[config.mk]
export PLATFORM = asap7
export DESIGN_NAME = line_xfer_ctrl
export DESIGN_NICKNAME = d
export VERILOG_FILES = /design/src/rtl/line_xfer_ctrl.sv
export SDC_FILE = /design/constraint.sdc
export NUM_CORES = 1
export LEC_CHECK = 0
export ABC_AREA = 0
export CORE_MARGIN = 1
export CORE_UTILIZATION = 40
export CORNER = TC
export CTS_BUF_LIST = BUFx8_ASAP7_75t_R
export DETAILED_ROUTE_END_ITERATION = 10
export DONT_BUFFER_PORTS = 1
export HOLD_SLACK_MARGIN = 2.0
export SETUP_SLACK_MARGIN = 20.0
export SLEW_MARGIN = 15
export SYNTH_ARGS = -nofsm -noshare
export SYNTH_HDL_FRONTEND = slang
export SYNTH_SLANG_ARGS = --single-unit
[constraint.sdc]
# times in ps, capacitances in fF
create_clock -name clk -period 420 [get_ports clk]
set_clock_uncertainty 20 [all_clocks]
set_input_delay 126 -clock clk [delete_from_list [all_inputs] [get_ports clk]]
set_output_delay 126 -clock clk [all_outputs]
set_load 2 [all_outputs]
[src/rtl/line_xfer_ctrl.sv]
// line_xfer_ctrl
//   Sequences one cache-line transfer between the cache SRAM and SDRAM:
//   an optional write-back of the evicted line (WB) followed by an optional
//   fill of the requested line (FILL), one word per slot of SDRAM_LAT+1
//   cycles, finishing with a single-cycle DONE.
// Ports
//   clk, rst_n                 clock, asynchronous active-low reset
//   start                      one-cycle request pulse (sampled in IDLE only)
//   wb_req, fill_req           requested phases
//   index, old_tag, new_tag    line index and tags, captured on start
//   busy, done                 transfer status / completion pulse
//   Address_sdram, wr_rd_sdram, mstrb_sdram   SDRAM word access
//   address_sram, wen_sram     cache SRAM word access
//   mux_sel, demux_sel         data-path steering (SRAM->SDRAM, SDRAM->SRAM)
module line_xfer_ctrl #(
  parameter int ADDR_WIDTH      = 16,
  parameter int ADDR_WIDTH_SRAM = 8,
  parameter int TAG_SIZE        = 8,
  parameter int INDEX_SIZE      = 3,
  parameter int OFFSET_SIZE     = 5,
  parameter int SDRAM_LAT       = 4
) (
  input  logic                       clk,
  input  logic                       rst_n,
  input  logic                       start,
  input  logic                       wb_req,
  input  logic                       fill_req,
  input  logic [INDEX_SIZE-1:0]      index,
  input  logic [TAG_SIZE-1:0]        old_tag,
  input  logic [TAG_SIZE-1:0]        new_tag,
  output logic                       busy,
  output logic                       done,
  output logic [ADDR_WIDTH-1:0]      Address_sdram,
  output logic                       wr_rd_sdram,
  output logic                       mstrb_sdram,
  output logic [ADDR_WIDTH_SRAM-1:0] address_sram,
  output logic                       wen_sram,
  output logic                       mux_sel,
  output logic                       demux_sel
);

  localparam int SLOT_W = (SDRAM_LAT > 0) ? $clog2(SDRAM_LAT + 1) : 1;

  typedef enum logic [1:0] {
    IDLE = 2'd0,
    WB   = 2'd1,
    FILL = 2'd2,
    DONE = 2'd3
  } state_t;

  state_t                 state_r;
  state_t                 nxt_state_s;
  logic [SLOT_W-1:0]      slot_r;
  logic [SLOT_W-1:0]      nxt_slot_s;
  logic [OFFSET_SIZE-1:0] offset_r;
  logic [OFFSET_SIZE-1:0] nxt_offset_s;
  logic                   cap_fill_r;
  logic [INDEX_SIZE-1:0]  cap_index_r;
  logic [TAG_SIZE-1:0]    cap_old_tag_r;
  logic [TAG_SIZE-1:0]    cap_new_tag_r;
  logic                   slot_last_s;
  logic                   offset_last_s;
  logic [INDEX_SIZE-1:0]  eff_index_s;
  logic [TAG_SIZE-1:0]    eff_old_tag_s;
  logic [TAG_SIZE-1:0]    eff_new_tag_s;

  assign slot_last_s   = (slot_r == SLOT_W'(SDRAM_LAT));
  assign offset_last_s = &offset_r;

  // Line fields for the next cycle: the live inputs on the start edge (the
  // capture registers are only loaded at that same edge), captured copies after.
  always_comb begin
    if (state_r == IDLE) begin
      eff_index_s   = index;
      eff_old_tag_s = old_tag;
      eff_new_tag_s = new_tag;
    end else begin
      eff_index_s   = cap_index_r;
      eff_old_tag_s = cap_old_tag_r;
      eff_new_tag_s = cap_new_tag_r;
    end
  end

  // Next-state, slot and offset computation; outputs are registered from these.
  always_comb begin
    nxt_state_s  = state_r;
    nxt_slot_s   = slot_r;
    nxt_offset_s = offset_r;
    case (state_r)
      IDLE: begin
        if (start) begin
          nxt_slot_s   = '0;
          nxt_offset_s = '0;
          if (wb_req) begin
            nxt_state_s = WB;
          end else if (fill_req) begin
            nxt_state_s = FILL;
          end else begin
            nxt_state_s = DONE;
          end
        end else begin
          nxt_state_s = IDLE;
        end
      end
      WB, FILL: begin
        if (slot_last_s) begin
          nxt_slot_s   = '0;
          nxt_offset_s = offset_r + OFFSET_SIZE'(1);
          if (offset_last_s) begin
            // Offset wraps to 0, which is also the start offset of a following FILL.
            if ((state_r == WB) && cap_fill_r) begin
              nxt_state_s = FILL;
            end else begin
              nxt_state_s = DONE;
            end
          end else begin
            nxt_state_s = state_r;
          end
        end else begin
          nxt_slot_s = slot_r + SLOT_W'(1);
        end
      end
      DONE: begin
        nxt_state_s = IDLE;
      end
      default: begin
        nxt_state_s = IDLE;
      end
    endcase
  end

  // State, counters, captured request and registered outputs.
  always_ff @(posedge clk or negedge rst_n) begin
    if (!rst_n) begin
      state_r       <= IDLE;
      slot_r        <= '0;
      offset_r      <= '0;
      cap_fill_r    <= 1'b0;
      cap_index_r   <= '0;
      cap_old_tag_r <= '0;
      cap_new_tag_r <= '0;
      busy          <= 1'b0;
      done          <= 1'b0;
      Address_sdram <= '0;
      wr_rd_sdram   <= 1'b0;
      mstrb_sdram   <= 1'b0;
      address_sram  <= '0;
      wen_sram      <= 1'b0;
      mux_sel       <= 1'b0;
      demux_sel     <= 1'b0;
    end else begin
      state_r  <= nxt_state_s;
      slot_r   <= nxt_slot_s;
      offset_r <= nxt_offset_s;
      if ((state_r == IDLE) && start) begin
        cap_fill_r    <= fill_req;
        cap_index_r   <= index;
        cap_old_tag_r <= old_tag;
        cap_new_tag_r <= new_tag;
      end else begin
        cap_fill_r    <= cap_fill_r;
        cap_index_r   <= cap_index_r;
        cap_old_tag_r <= cap_old_tag_r;
        cap_new_tag_r <= cap_new_tag_r;
      end
      busy        <= (nxt_state_s != IDLE);
      done        <= (nxt_state_s == DONE);
      mstrb_sdram <= ((nxt_state_s == WB) || (nxt_state_s == FILL)) && (nxt_slot_s == '0);
      wr_rd_sdram <= (nxt_state_s == WB);
      mux_sel     <= (nxt_state_s == WB);
      demux_sel   <= (nxt_state_s == FILL);
      // SRAM write lands in the last slot cycle, once the SDRAM read data is valid.
      wen_sram    <= (nxt_state_s == FILL) && (nxt_slot_s == SLOT_W'(SDRAM_LAT));
      if (nxt_state_s == WB) begin
        Address_sdram <= ADDR_WIDTH'({eff_old_tag_s, eff_index_s, nxt_offset_s});
        address_sram  <= ADDR_WIDTH_SRAM'({eff_index_s, nxt_offset_s});
      end else if (nxt_state_s == FILL) begin
        Address_sdram <= ADDR_WIDTH'({eff_new_tag_s, eff_index_s, nxt_offset_s});
        address_sram  <= ADDR_WIDTH_SRAM'({eff_index_s, nxt_offset_s});
      end else begin
        Address_sdram <= Address_sdram;
        address_sram  <= address_sram;
      end
    end
  end

endmodule
-- After elaboration in Yosys (flattened, before gate mapping)
Cells that the tools add are included.
- register bits: 60
- bits of input ports: 24
- mux-type cells: 20
- equality and inequality tests: 8
- reductions and logical operators: 11
- $add $sub $neg: 2
- operator list (cell ; number):
    2-to-1 mux 16 bit ; 2
    2-to-1 mux 8 bit ; 4
    2-to-1 mux 5 bit ; 2
    one-hot mux 5 bit (2 select lines) ; 1
    2-to-1 mux 3 bit ; 3
    equality test 2 bit, second input constant ; 4
    2-to-1 mux 2 bit ; 4
    equality test 3 bit, second input constant ; 2
    one-hot mux 2 bit (3 select lines) ; 1
    one-hot mux 3 bit (2 select lines) ; 1
    adder 5 x 1 -> 5 bit, second input constant ; 1
    AND reduction 5 bit ; 1
    equality test 2 x 1 -> 1 bit, second input constant ; 2
    logical AND 1 bit ; 4
    nonzero test 2 bit ; 2
    adder 3 x 1 -> 3 bit, second input constant ; 1
    zero test 3 bit ; 1
    zero test 2 bit ; 1
    2-to-1 mux 1 bit ; 2
    OR reduction 2 bit ; 1
    logical OR 1 bit ; 1

-- Depth between registers and ports, before layout
Gate-level depths: netlist of run 1.
- depth in word-level cells: 9
- gate-level depth with buffers: 10
- gate-level depth less buffers: 7

-- Worst setup path before layout of run 1
OpenSTA, ideal clock, no wires.
- path type: input-to-reg
- start: input start
- end: register Address_sdram[15]
- library setup time: 20.5 ps
- required time: 379.5 ps
- data arrival time: 304.4 ps
- setup slack: 75.1 ps
- stages: 8
- buffers on the path: 2
- cells stage by stage: NAND3x1 > AO21x1 > OA21x2 > AO21x1 > BUFx6f > NAND2x2 > BUFx6f > AO221x2
- cells in the longest elaborated chain, start to end: 4
- elaborated cells on any way between the ends: 6
- those cells by class: 2 x eq/ne; 3 x mux; 1 x reduce/logical
- RTL lines (element ; line ; source):
    start, declared ; 25 ; input logic start,
    2-to-1 mux 2 bit * ; 91 ; if (start) begin
    one-hot mux 2 bit (3 select lines) * ; 89 ; case (state_r)
    equality test 2 x 1 -> 1 bit / equality test 2 bit (equally long branches) ; 174, 177 ;
    2-to-1 mux 16 bit / nonzero test 2 bit (equally long branches) ; - ;
    end signal, assigned ; 175 ; Address_sdram <= ADDR_WIDTH'({eff_old_tag_s, eff_index_s, nxt_offset_s});
    end signal, assigned ; 178 ; Address_sdram <= ADDR_WIDTH'({eff_new_tag_s, eff_index_s, nxt_offset_s});
    end signal, assigned ; 181 ; Address_sdram <= Address_sdram;
    end, declared ; 33 ; output logic [ADDR_WIDTH-1:0] Address_sdram,
Every way passes the cells marked *; elsewhere a longest branch is shown, timed or not.
A chain may end at the register's enable or synchronous reset.

-- Final worst setup path of run 1
- start: register state_r[1]
- end: register Address_sdram[15]
- cells in the longest elaborated chain, start to end: 8
- elaborated cells on any way between the ends: 17
- those cells by class: 5 x eq/ne; 8 x mux; 4 x reduce/logical
- RTL lines (element ; line ; source):
    start, declared ; 51 ; state_t state_r;
    start signal, assigned ; 152 ; state_r <= nxt_state_s;
    equality test 2 x 1 -> 1 bit ; 89, 111 ;
    logical AND 1 bit ; 111 ; if ((state_r == WB) && cap_fill_r) begin
    2-to-1 mux 1 bit ; 111 ;
    2-to-1 mux 2 bit ; 109 ; if (offset_last_s) begin
    2-to-1 mux 2 bit ; 106 ; if (slot_last_s) begin
    one-hot mux 2 bit (3 select lines) ; 89 ;
    equality test 2 x 1 -> 1 bit / equality test 2 bit (equally long branches) ; 174, 177 ;
    2-to-1 mux 16 bit / nonzero test 2 bit (equally long branches) ; - ;
Parallel ways exist; a longest one is shown, timed or not. The select of a mux whose other input is x is not followed.

==> results of run 1 <==
## metal layers
layer,wire (um),GRT usage (%)
M2,298,14.5
M4,68,2.69
M7,0,0
M6,0,0
M5,37,2.50
M3,328,11.4
## metrics by stage
step,utilization [%],std cells
final,45.1,394
after global routing,45.1,394
after CTS,45.1,394
after detailed placement,44.1,387
after global placement,44.1,387
after floorplan,-,336
## flip-flops by register name, summed over array words and instances (netlist names), 2 cells and up
register / cells
Address_sdram: 16
state_r: 2
cap_index_r: 3
cap_new_tag_r: 8
offset_r: 5
slot_r: 3
cap_old_tag_r: 8
## cells in the mapped netlist (3+ instances only)
cell type                number  area (sq um)
AOI21x1_ASAP7_75t_R           7         0.816
OA211x2_ASAP7_75t_R          10          1.17
AO221x1_ASAP7_75t_R           7          1.02
OR2x2_ASAP7_75t_R             4         0.350
INVx1_ASAP7_75t_R            37          1.62
DFFASRHQNx1_ASAP7_75t_R      52          19.7
AND2x2_ASAP7_75t_R            4         0.350
BUFx2_ASAP7_75t_R            19          1.39
AO21x1_ASAP7_75t_R           37          3.24
OR3x1_ASAP7_75t_R             3         0.262
AND3x1_ASAP7_75t_R           18          1.57
NAND2x1_ASAP7_75t_R          14          1.22
OA21x2_ASAP7_75t_R           10          1.02
BUFx6f_ASAP7_75t_R            5         0.729
OAI21x1_ASAP7_75t_R           3         0.350
NOR2x1_ASAP7_75t_R           34          2.97
OR4x1_ASAP7_75t_R             3         0.306
## power breakdown
group	total (mW)	switching, mW	internal (mW)
logic	0.400	0.219	0.181
clock network	0.0875	0.0456	0.0419
registers	0.283	0.0514	0.232
total	0.771	0.316	0.455
## final cells by class
type,count,area share (%)
tie,52,5.20
clock buffer,5,2.00
timing repair buffer,5,0.999
tap,72,4.80
sequential,52,45.0
multi-input combinational,167,37.8
inverter,39,3.96
clock inverter,2,0.233
## logic make-up after synthesis
group	synth area share [%]
and+or+nand+nor	19.8
AOI/OAI and AO/OA	19.8
buffers and inverters	10.4
DFF	48.7
xor gates and xnor gates	1.22
other	0.108
## worst register-to-register path, stage by stage, from the launching register on
cell                     delay, ps
DFFASRHQNx1_ASAP7_75t_R         93
AND2x4_ASAP7_75t_R              49
OA21x2_ASAP7_75t_R              27
AO21x1_ASAP7_75t_R              24
AO21x1_ASAP7_75t_R              48
NAND2x2_ASAP7_75t_R             54
AO221x2_ASAP7_75t_R             48
## worst max path at each step
stage	start	end	slack, ps	cells past startpoint
final	state_r[1]	Address_sdram[15]	42	6
after global routing	state_r[1]	Address_sdram[15]	27	6
after CTS	state_r[1]	Address_sdram[15]	38	6
after detailed placement	start	Address_sdram[15]	36	6
after global placement	start	Address_sdram[15]	41	6
after floorplan	start	Address_sdram[15]	75	8
## layout by cell type (no fill, tap or decap), drive strengths merged, types with 2 or more instances in the layout
cell	instances
DFFASRHQN	52
TIEHI	52
INV	41
AO21	38
NOR2	34
AND3	18
NAND2	15
OA21	10
OA211	10
BUF	10
AO221	8
AOI21	7
AND2	5
OR2	4
OR4	3
OR3	3
OAI21	3
NAND3	2
AND4	2
XNOR2	2
==> results summary, run 1 <==
Clock-pin slew was measured on the worst setup and hold paths at ~17 ps. The number of hold violations in the final report is 0. The register-to-register setup slack came out at 42 ps. Broken down by cell family, the worst path's largest delay share belongs to compound AO/OA/AOI/OAI gates.

The pin count of the biggest net entering global routing came out at between 50 and 60. After synthesis, the netlist uses 32 different library cells. The arrival time of the worst setup path is 391 ps. The area added between synthesis and finish came out at 8.10%. The final layout contains routed wiring with a total length of 732 um.

Derived from the worst setup path, the maximum achievable clock frequency is ~2600 MHz. The depth of the worst register-to-register path came out at 6. Setup violations remaining at the end of the flow were counted as 0. The sink count of the clock tree is 52. The cell count after synthesis is between 200 and 300. The number of clock buffers inserted by TritonCTS is 5. The endpoint identified for the worst register-to-register timing path is Address_sdram[15]. The biggest fanout along the worst timing path is 19. Setup repair after global routing left no endpoint under its margin. In the final layout, the share of cells above drive strength 1 is 14.9%. The via-per-instance ratio is 6.33. The slowest stage of the critical path is the DFFASRHQNx1_ASAP7_75t_R cell.

The number of fill cells is 515. The max-cap check violation count came out at 0. The average wire length per cell after detail routing came out at 1.86 um. The sequential cells in the finished layout cover a total of approximately 20 sq um.

The class of the worst hold path is in2async. In this design, the stage delay of the slowest critical-path cell is 93 ps. The congestion estimate from routability-driven global placement came to 0.528.

The total power per unit cell area came out at 17600 mW/mm^2. The number of resized instances in the post-cts repair step is 0. Among all flip-flop cells after synthesis, the most frequent one is DFFASRHQNx1_ASAP7_75t_R. The worst setup path is of the reg2reg kind. The number of nets in the layout came out at 346. The insertion delay to the later sink of the worst-skew pair is approximately 50 ps.

The worst slack on hold paths is 31.9 ps. The time the final worst path needs with I/O delays and setup came out at 378 ps. The post-place instance area came out at 42.8 sq um. STA classifies the critical path endpoint as a flop. The first-iteration detailed-routing DRC count is 65.

The setup TNS is 0 ps. The via total after detailed routing is 2493. The run finished with clean final reports.

The signal on the critical path passes through AND2x4 -> OA21x2 -> AO21x1 -> AO21x1 -> NAND2x2 -> AO221x2. The headroom to the max-slew limit came out at 68.2%. After floorplanning, the core was sized to cover a little under 100 sq um.

The number of nets with antenna violations after routing is 0. In the post-route analysis, the smallest setup slack over all paths is ~42 ps. The port buffer count came out at 0. Across the VDD grid, the largest voltage drop is 0.00475 V. The maximum clock path buffer count is 2.

The number of levels the H-tree was split into is 2. TritonCTS built the clock tree. The average size of a mapped cell is 0.142 sq um. The area of the multi-input gates is 16.5 sq um. The DRC violation count after routing came out at 0. The count of buffer and inverter cells on the critical path came out at 0. For the worst setup path, the data required time is 432 ps. The post-place setup slack is 35.9 ps. The number of pins with negative max-slew slack in the final report is 0. The element type at the critical path start is a flop. In the synthesized netlist the async set-or-reset flop fraction comes to 100%.

The HPWL reported at the end of detailed placement is 529 um. The final total power came out at 0.771 mW. The total number of placement rows came out at 36.

For this design the top-level I/O count stands at 55. The horizontal die dimension is 12.1 um. The die covers 145 sq um.

Sequential cells were found to cover 48.7% of the synthesized design area. The effective utilization at floorplan is 41.7%. The y dimension of the die is 12.1 um. The number of global-route vias before repair came to around 2300. The first detailed-routing pass took 2 iterations. For this run, the number of Yosys warnings is 1. The post-CTS setup repair buffer count came out at 0.

The period utilization is 90.1%. The final design area excluding fillers is ~44 sq um. For the pin with the worst max-slew slack, the measured transition is 102 ps. The tree is rooted in a BUFx8_ASAP7_75t_R. The library cell appearing most often on the critical path is AO21x1_ASAP7_75t_R.

The cell area that synthesis handed to floorplanning was 40.5 sq um. The aggregate global routing overflow is 0. The first global-routing pass estimated 1180 um of wire.

The worst register-to-register path begins at state_r[1]. The number of antenna repair diodes came out at 0. The global router's overall resource usage is 6.28%. The count of hold buffers inserted by post-cts repair came out at 0. The analysis attributes to cell leakage a power of 25.3 nW. Synthesis inferred 52 register bits.
(Power assumes the default switching activity.)
==> inputs of run 2 (changes only) <==
CELL_PAD_IN_SITES_DETAIL_PLACEMENT = 1   (was unset)
CELL_PAD_IN_SITES_GLOBAL_PLACEMENT = 2   (was unset)
PLACE_DENSITY_LB_ADDON = 0.1   (was unset)
==> run 2 against run 1 <==
Effect of this change:
- clock-buffer cell count did not move
- clock power increased by 7.4%
- setup slack improved by 20 ps
- largest power group unchanged
- critical endpoint unchanged
- sequential power is essentially flat
- final cell count grew 0.25%
- largest cell class unchanged
- critical path type unchanged
==> results summary, run 2 (same netlist as run 1, synthesis figures left out) <==
The y dimension of the die was 12.1 um (unchanged). The critical path required time is 431 ps (about the same). The design internal power is 0.457 mW (+0.36%). The count of hold buffers inserted by post-cts repair came out at 0 (unchanged).

The cell family contributing the most delay on the critical path is compound AO/OA/AOI/OAI gates. The number of nets in the layout is 346 (unchanged). The arrival time of the worst setup path is 370 ps (-21 ps). The part of the total power dissipated in combinational logic is 51.4% (-0.5 points).

Address_sdram holds more flip-flops than any other register. The via-per-instance ratio is 6.37 (+0.71%). The HPWL reported at the end of detailed placement is 563 um (+6.3%). The total power per unit cell area came to 17800 mW/mm^2 (+0.82%). The number of detailed-routing iterations run before antenna repair is 2 (unchanged). The pin count of the biggest net entering global routing was 53 (unchanged). The insertion delay to the later sink of the worst-skew pair is 50 ps (about the same). The top-level port count came to 55 (unchanged).

The relative contribution of sequential cells to total power came to 36.5% (-0.2 points). The port buffer count came out at 0 (unchanged). The period utilization is 85.5% (-4.7 points). The horizontal die dimension is 12.1 um (unchanged).

The headroom to the max-slew limit is 67.3% (-0.91 points). The time the final worst path needs with I/O delays and setup came out at 359 ps (-19.6 ps). The number of clock buffers inserted by TritonCTS came out at 5 (unchanged). The layout cell share with drive strength beyond 1 is 15.2% (+0.26 points). The routed wire length came out at 779 um (+6.4%).

The final core utilization is 45.2% (+0.14 points). The static leakage power is 25.5 nW (+0.79%). The M4 track utilization from global routing is 2.58% (-0.11 points). The number of global-route vias before repair is 2328 (+1.5%). The post-CTS setup repair buffer count came out at 0 (unchanged). The net switching fraction of the power came to 41.4% (+0.45 points).

The worst slack on hold paths came to 29.5 ps (-2.37 ps). The final worst-path setup slack is 61.1 ps (+19.6 ps). The count of buffer and inverter cells on the critical path came to 0 (unchanged). The largest registers in the layout are Address_sdram: 16 flops, cap_new_tag_r: 8 flops, cap_old_tag_r: 8 flops.

The library cell appearing most often on the critical path is AO21x1_ASAP7_75t_R. The maximum cell stage delay along the critical path came out at 94 ps (+2 ps). The M3 global-route usage is 12.2% (+0.81 points).

The register-to-register setup slack came out at 61 ps (+20 ps). The area added between synthesis and finish is 8.43%. The number of levels the H-tree was split into was 2 (unchanged). The total number of placement rows came out at 36 (unchanged).

The total of endpoints with negative setup slack in the final report came out at 0 (unchanged). The biggest fanout along the worst timing path was 19 (unchanged). The first-iteration detailed-routing DRC count was 59 (-9.2%). The DRC violation count after routing is 0 (unchanged). The final standard cell count with taps included and fillers excluded came out at 395 (+0.25%). The placeable core region came out at 97.1 sq um (unchanged). The final total power is 0.780 mW (+1.1%).

Setup repair after global routing left no endpoint under its margin. The clock transition time at the flip-flop clock pins of the worst setup and hold paths was 20 ps (+2 ps). In the layout the commonest cells are DFFASRHQNx1_ASAP7_75t_R (52), TIEHIx1_ASAP7_75t_R (52), INVx1_ASAP7_75t_R (38). The final weighted congestion of routability-driven global placement came out at 0.515 (-2.4%). The setup TNS is 0 ps (unchanged). The final design area excluding fillers is 43.9 sq um (+0.30%).

The critical path class is reg2reg. The cell count after placement is 387 (unchanged). The global-route wire length before repair is 1240 um (+5.3%). The number of antenna repair diodes is 0 (unchanged). The number of resized instances in the post-cts repair step is 0 (unchanged). The effective utilization at floorplan came out at 41.7% (unchanged). The kind of end point of the critical path is a flop. The max-cap check violation count was 0 (unchanged). The number of hold violations in the final report is 0 (unchanged). The sink count of the clock tree came out at 52 (unchanged). M2 is the most crowded layer. The flow ran to the end, and the final reports show no timing, DRC or antenna violations. The maximum clock path buffer count was 2 (unchanged). The aggregate global routing overflow came to 0 (unchanged). The slew at the pin closest to its max-slew limit is 105 ps (+2.90 ps). STA classifies the critical path startpoint as a flop. The clock tree root driver cell is BUFx8_ASAP7_75t_R. The post-place setup slack came out at 59.4 ps (+23.5 ps). Traced cell by cell, the critical path runs through AND2x4 -> OA21x2 -> AO21x1 -> AO21x1 -> NAND2x2 -> AO221x2. The highest achievable clock rate is 2790 MHz (+5.4%). The die area is 145 sq um (unchanged). The post-place instance area was 42.8 sq um (unchanged). The power spent charging and discharging nets came out at 0.323 mW (+2.2%). The global routing usage on M2 came out at 16.4% (+1.9 points). The number of fill cells came out at 627 (+22%). The worst register-to-register path ends at Address_sdram[15].

The number of nets with antenna violations after routing came to 0 (unchanged). The depth of the worst register-to-register path came out at 6 (unchanged). TritonCTS built the clock tree.

The average wire length per cell after detail routing came out at 1.97 um (+6.2%). The relative contribution of the clock network to total power was 12.0% (+0.7 points). The highest-delay cell along the critical path is DFFASRHQNx1_ASAP7_75t_R. The flip-flop count of the largest register after layout is 16 (unchanged). The number of pins with negative max-slew slack in the final report is 0 (unchanged). The peak supply drop came to 0.00445 V (-6.3%). In this run the worst hold path is classified as in2async. The via total after detailed routing was 2517 (+0.96%).

The global router's overall resource usage came out at 6.68% (+0.40 points). The startpoint identified for the worst register-to-register timing path is state_r[0].
==> run 2: cell types whose count changed in the layout (fill, tap and decap cells not counted), sizes merged <==
cell	change
INV	+1
==> run 2: cell type report <==
| type | count | area (sq um) | area share [%] |
|---|---|---|---|
| Clock buffer | 5 | 0.875 | 1.99 |
| Clock inverter | 3 | 0.233 | 0.531 |
| Inverter | 39 | 1.74 | 3.95 |
| Multi-Input combinational cell | 167 | 16.5 | 37.7 |
| Sequential cell | 52 | 19.7 | 44.9 |
| Tap cell | 72 | 2.10 | 4.78 |
| Tie cell | 52 | 2.27 | 5.18 |
| Timing Repair Buffer | 5 | 0.437 | 0.996 |
==> run 2: worst max path at each step <==
stage                           from                end  slack (ps)  depth (start not counted)
final                     state_r[0]  Address_sdram[15]          61                          6
after global routing      state_r[0]  Address_sdram[15]          49                          6
after CTS                 state_r[0]  Address_sdram[15]          61                          6
after detailed placement       start  Address_sdram[15]          59                          7
after global placement         start  Address_sdram[15]          62                          7
after floorplan                start  Address_sdram[15]          75                          8
==> run 2: layer usage <==
metal  up-vias  wire (um)
M2        1416        334
M3         119        347
M7           -          0
M4          36         72
M5           0         24
M1         946          -
M6           0          0
==> run 2: power by group through the flow <==
stage	sequential [mW]	clock, mW	combinational [mW]
floorplan	0.271	0	0.422
global route	0.289	0.0995	0.427
finish	0.285	0.0940	0.401
detailed placement	0.289	0	0.404
CTS	0.286	0.0966	0.406
global placement	0.288	0	0.401
==> inputs of run 3 (changes only) <==
CORE_UTILIZATION = 25   (was 40)
clock period = 450 ps   (was 420 ps; I/O delays follow)
==> run 3 against run 2 <==
Effect of this change:
- global-route usage decreased by 1.4 points
- fmax shrank 6.1%
- non-clock buffer count fell by 1
- via count up 1.6%
- wire length increased by 16%
==> results summary, run 3 (same netlist as run 1, synthesis figures left out) <==
The number of resized instances in the post-cts repair step came out at 0 (unchanged). The number of global-route vias before repair came out at 2383 (+2.4%). The wire length on M3 is 401 um (+16%). The headroom to the max-slew limit is 59.2% (-8.1 points). The period utilization came out at 85.0% (-0.48 points).

The final worst-path setup slack is 67.6 ps (+6.53 ps). The total number of placement rows came to 46 (+28%). The count of buffer and inverter cells on the critical path came out at 0 (unchanged). The part of the total power dissipated in combinational logic came out at 51.1% (-0.3 points). Among all stages on the critical path, the largest delay is contributed by DFFASRHQNx1_ASAP7_75t_R. The sum of M4 wire segment lengths after detailed routing is 68 um (-5.6%).

The final weighted congestion of routability-driven global placement is 0.521 (+1.0%). The total of endpoints with negative setup slack in the final report is 0 (unchanged). The number of nets with antenna violations after routing came to 0 (unchanged). The final total power came to 0.745 mW (-4.5%).

The number of hold violations in the final report is 0 (unchanged). The horizontal die dimension came out at 14.7 um (+22%). The number of antenna repair diodes came out at 0 (unchanged). The depth of the worst register-to-register path came to 6 (unchanged). The first-iteration detailed-routing DRC count was 95 (+61%). The highest achievable clock rate came out at 2620 MHz (-6.1%). The critical path required time is 464 ps (+32 ps).

The path class of the tightest hold or removal check is reg2reg. The cell family contributing the most delay on the critical path is compound AO/OA/AOI/OAI gates. The flip-flop count of the largest register after layout came out at 16 (unchanged).

The via-per-instance ratio was 6.18 (-3.0%). The total power per unit cell area came out at 16700 mW/mm^2 (-5.9%). In the final layout, the registers with the most flip-flops are Address_sdram: 16 flops, cap_new_tag_r: 8 flops, cap_old_tag_r: 8 flops. The worst setup path is launched from a flop. The maximum clock path buffer count is 2 (unchanged). The effective utilization at floorplan is 25.7% (-16 points). The number of detailed-routing iterations run before antenna repair came to 3 (+1). The relative contribution of sequential cells to total power came out at 35.2% (-1.3 points). TritonCTS built the clock tree.

The die area came out at 217 sq um (+49%). The register-to-register setup slack is 68 ps (+7 ps). The peak supply drop is 0.00246 V (-45%). In this run the most critical hold path is launched from Address_sdram[7]. The global-route wire length before repair is 1370 um (+10%). The library cell appearing most often on the critical path is AO21x1_ASAP7_75t_R. The number of clock buffers inserted by TritonCTS came out at 5 (unchanged). The largest register by flop count is Address_sdram.

The aggregate global routing overflow came out at 0 (unchanged). Traced cell by cell, the critical path runs through AND2x4 -> OA21x2 -> AO21x1 -> AO21x1 -> NAND2x2 -> AO221x2. The port buffer count is 0 (unchanged). The count of hold buffers inserted by post-cts repair came out at 0 (unchanged).

The DRC violation count after routing came out at 0 (unchanged). The slew at the pin closest to its max-slew limit came out at 131 ps (+25.9 ps). The critical path launch point is state_r[1]. The placeable core region is 158 sq um (+62%).

The average wire length per cell after detail routing is 2.19 um (+11%). The time the final worst path needs with I/O delays and setup came out at 382 ps (+23.5 ps). The number of nets in the layout is 345 (-0.29%). The static leakage power is 25.6 nW (+0.51%). The routed wire length came to 906 um (+16%). The post-CTS setup repair buffer count is 0 (unchanged). The pin count of the biggest net entering global routing came out at 53 (unchanged). The HPWL reported at the end of detailed placement came out at 617 um (+9.6%). The global router's overall resource usage came out at 5.30% (-1.4 points). Setup repair after global routing left no endpoint under its margin.

The maximum cell stage delay along the critical path came out at 93 ps (about the same). The run finished with clean final reports. The design internal power is 0.439 mW (-4.0%). The max-cap check violation count is 0 (unchanged). The number of levels the H-tree was split into came out at 2 (unchanged). The y dimension of the die came to 14.7 um (+22%). The number of pins with negative max-slew slack in the final report came out at 0 (unchanged). The setup TNS is 0 ps (unchanged). The worst register-to-register path ends at Address_sdram[15].

The layout cell share with drive strength beyond 1 was 15.2% (+0.047 points). In the layout the commonest cells are DFFASRHQNx1_ASAP7_75t_R (52), TIEHIx1_ASAP7_75t_R (52), INVx1_ASAP7_75t_R (37), AO21x1_ASAP7_75t_R (37), NOR2x1_ASAP7_75t_R (34). The power spent charging and discharging nets was 0.306 mW (-5.2%). The area added between synthesis and finish came out at 10.1%. The M2 layer wirelength in the final routing came out at 395 um (+18%). The critical path class is reg2reg. The via total after detailed routing was 2558 (+1.6%). The top-level port count is 55 (unchanged). The biggest fanout along the worst timing path is 19 (unchanged).

The post-place setup slack is 51.1 ps (-8.38 ps). The arrival time of the worst setup path is 396 ps (+26 ps). The net switching fraction of the power came out at 41.1% (-0.31 points). The relative contribution of the clock network to total power is 13.7% (+1.7 points). The sink count of the clock tree is 52 (unchanged). Along the worst hold path, the cell count comes to 1. The launch point of the worst reg-to-reg path is state_r[1]. The worst setup path is captured at a flop. CTS placed an instance of BUFx8_ASAP7_75t_R at the clock tree root. The worst hold path terminates at Address_sdram[7]. The clock transition time at the flip-flop clock pins of the worst setup and hold paths came out at 19 ps (about the same).

The insertion delay to the later sink of the worst-skew pair is 51 ps (about the same).
[run 3: worst max path at each step]
| stage | to | slack (ps) | cells past startpoint |
|---|---|---|---|
| after floorplan | Address_sdram[15] | 96 | 8 |
| after global placement | Address_sdram[15] | 56 | 6 |
| after detailed placement | Address_sdram[15] | 51 | 6 |
| after CTS | Address_sdram[15] | 59 | 6 |
| after global routing | Address_sdram[15] | 46 | 6 |
| final | Address_sdram[15] | 68 | 6 |
[run 3: metrics by stage]
step                      hold slack, ps  instance area (sq um)  utilization (%)  instances
after detailed placement            38.8                   43.3             27.5        406
after global routing                36.2                   44.6             28.3        414
final                               38.7                   44.6             28.3        414
after CTS                           37.3                   44.6             28.3        414
after floorplan                     36.1                   42.7                -        336
after global placement              39.1                   43.3             27.5        406
[run 3: metal layers]
metal / global-route usage [%] / share of wire [%]
M7: 0 / 0
M6: 0 / 0
M5: 1.97 / 4.5
M4: 2.52 / 7.5
M3: 9.48 / 44
M2: 12.2 / 44
[run 3: cell type report]
| type | count | area, sq um |
|---|---|---|
| fillers | 841 | 113 |
| clock buffers | 7 | 1.22 |
| well taps | 92 | 2.68 |
| multi-input cells | 167 | 16.5 |
| tie cells | 52 | 2.27 |
| inverters | 39 | 1.74 |
| clock inverters | 1 | 0.0729 |
| repair buffers | 4 | 0.350 |
| flip-flops and latches | 52 | 19.7 |
[run 3: worst register-to-register path, stage delays in order (launching register included)]
cell and delay, ps:
DFFASRHQNx1_ASAP7_75t_R 93, AND2x4_ASAP7_75t_R 48, OA21x2_ASAP7_75t_R 28, AO21x1_ASAP7_75t_R 25, AO21x1_ASAP7_75t_R 48, NAND2x2_ASAP7_75t_R 55, AO221x2_ASAP7_75t_R 49
[run 3: power groups by stage]
stage	Clock (mW)	Sequential (mW)	Combinational, mW
global placement	0	0.266	0.387
finish	0.102	0.262	0.381
global route	0.109	0.266	0.409
CTS	0.105	0.263	0.389
detailed placement	0	0.266	0.387
floorplan	0	0.253	0.394
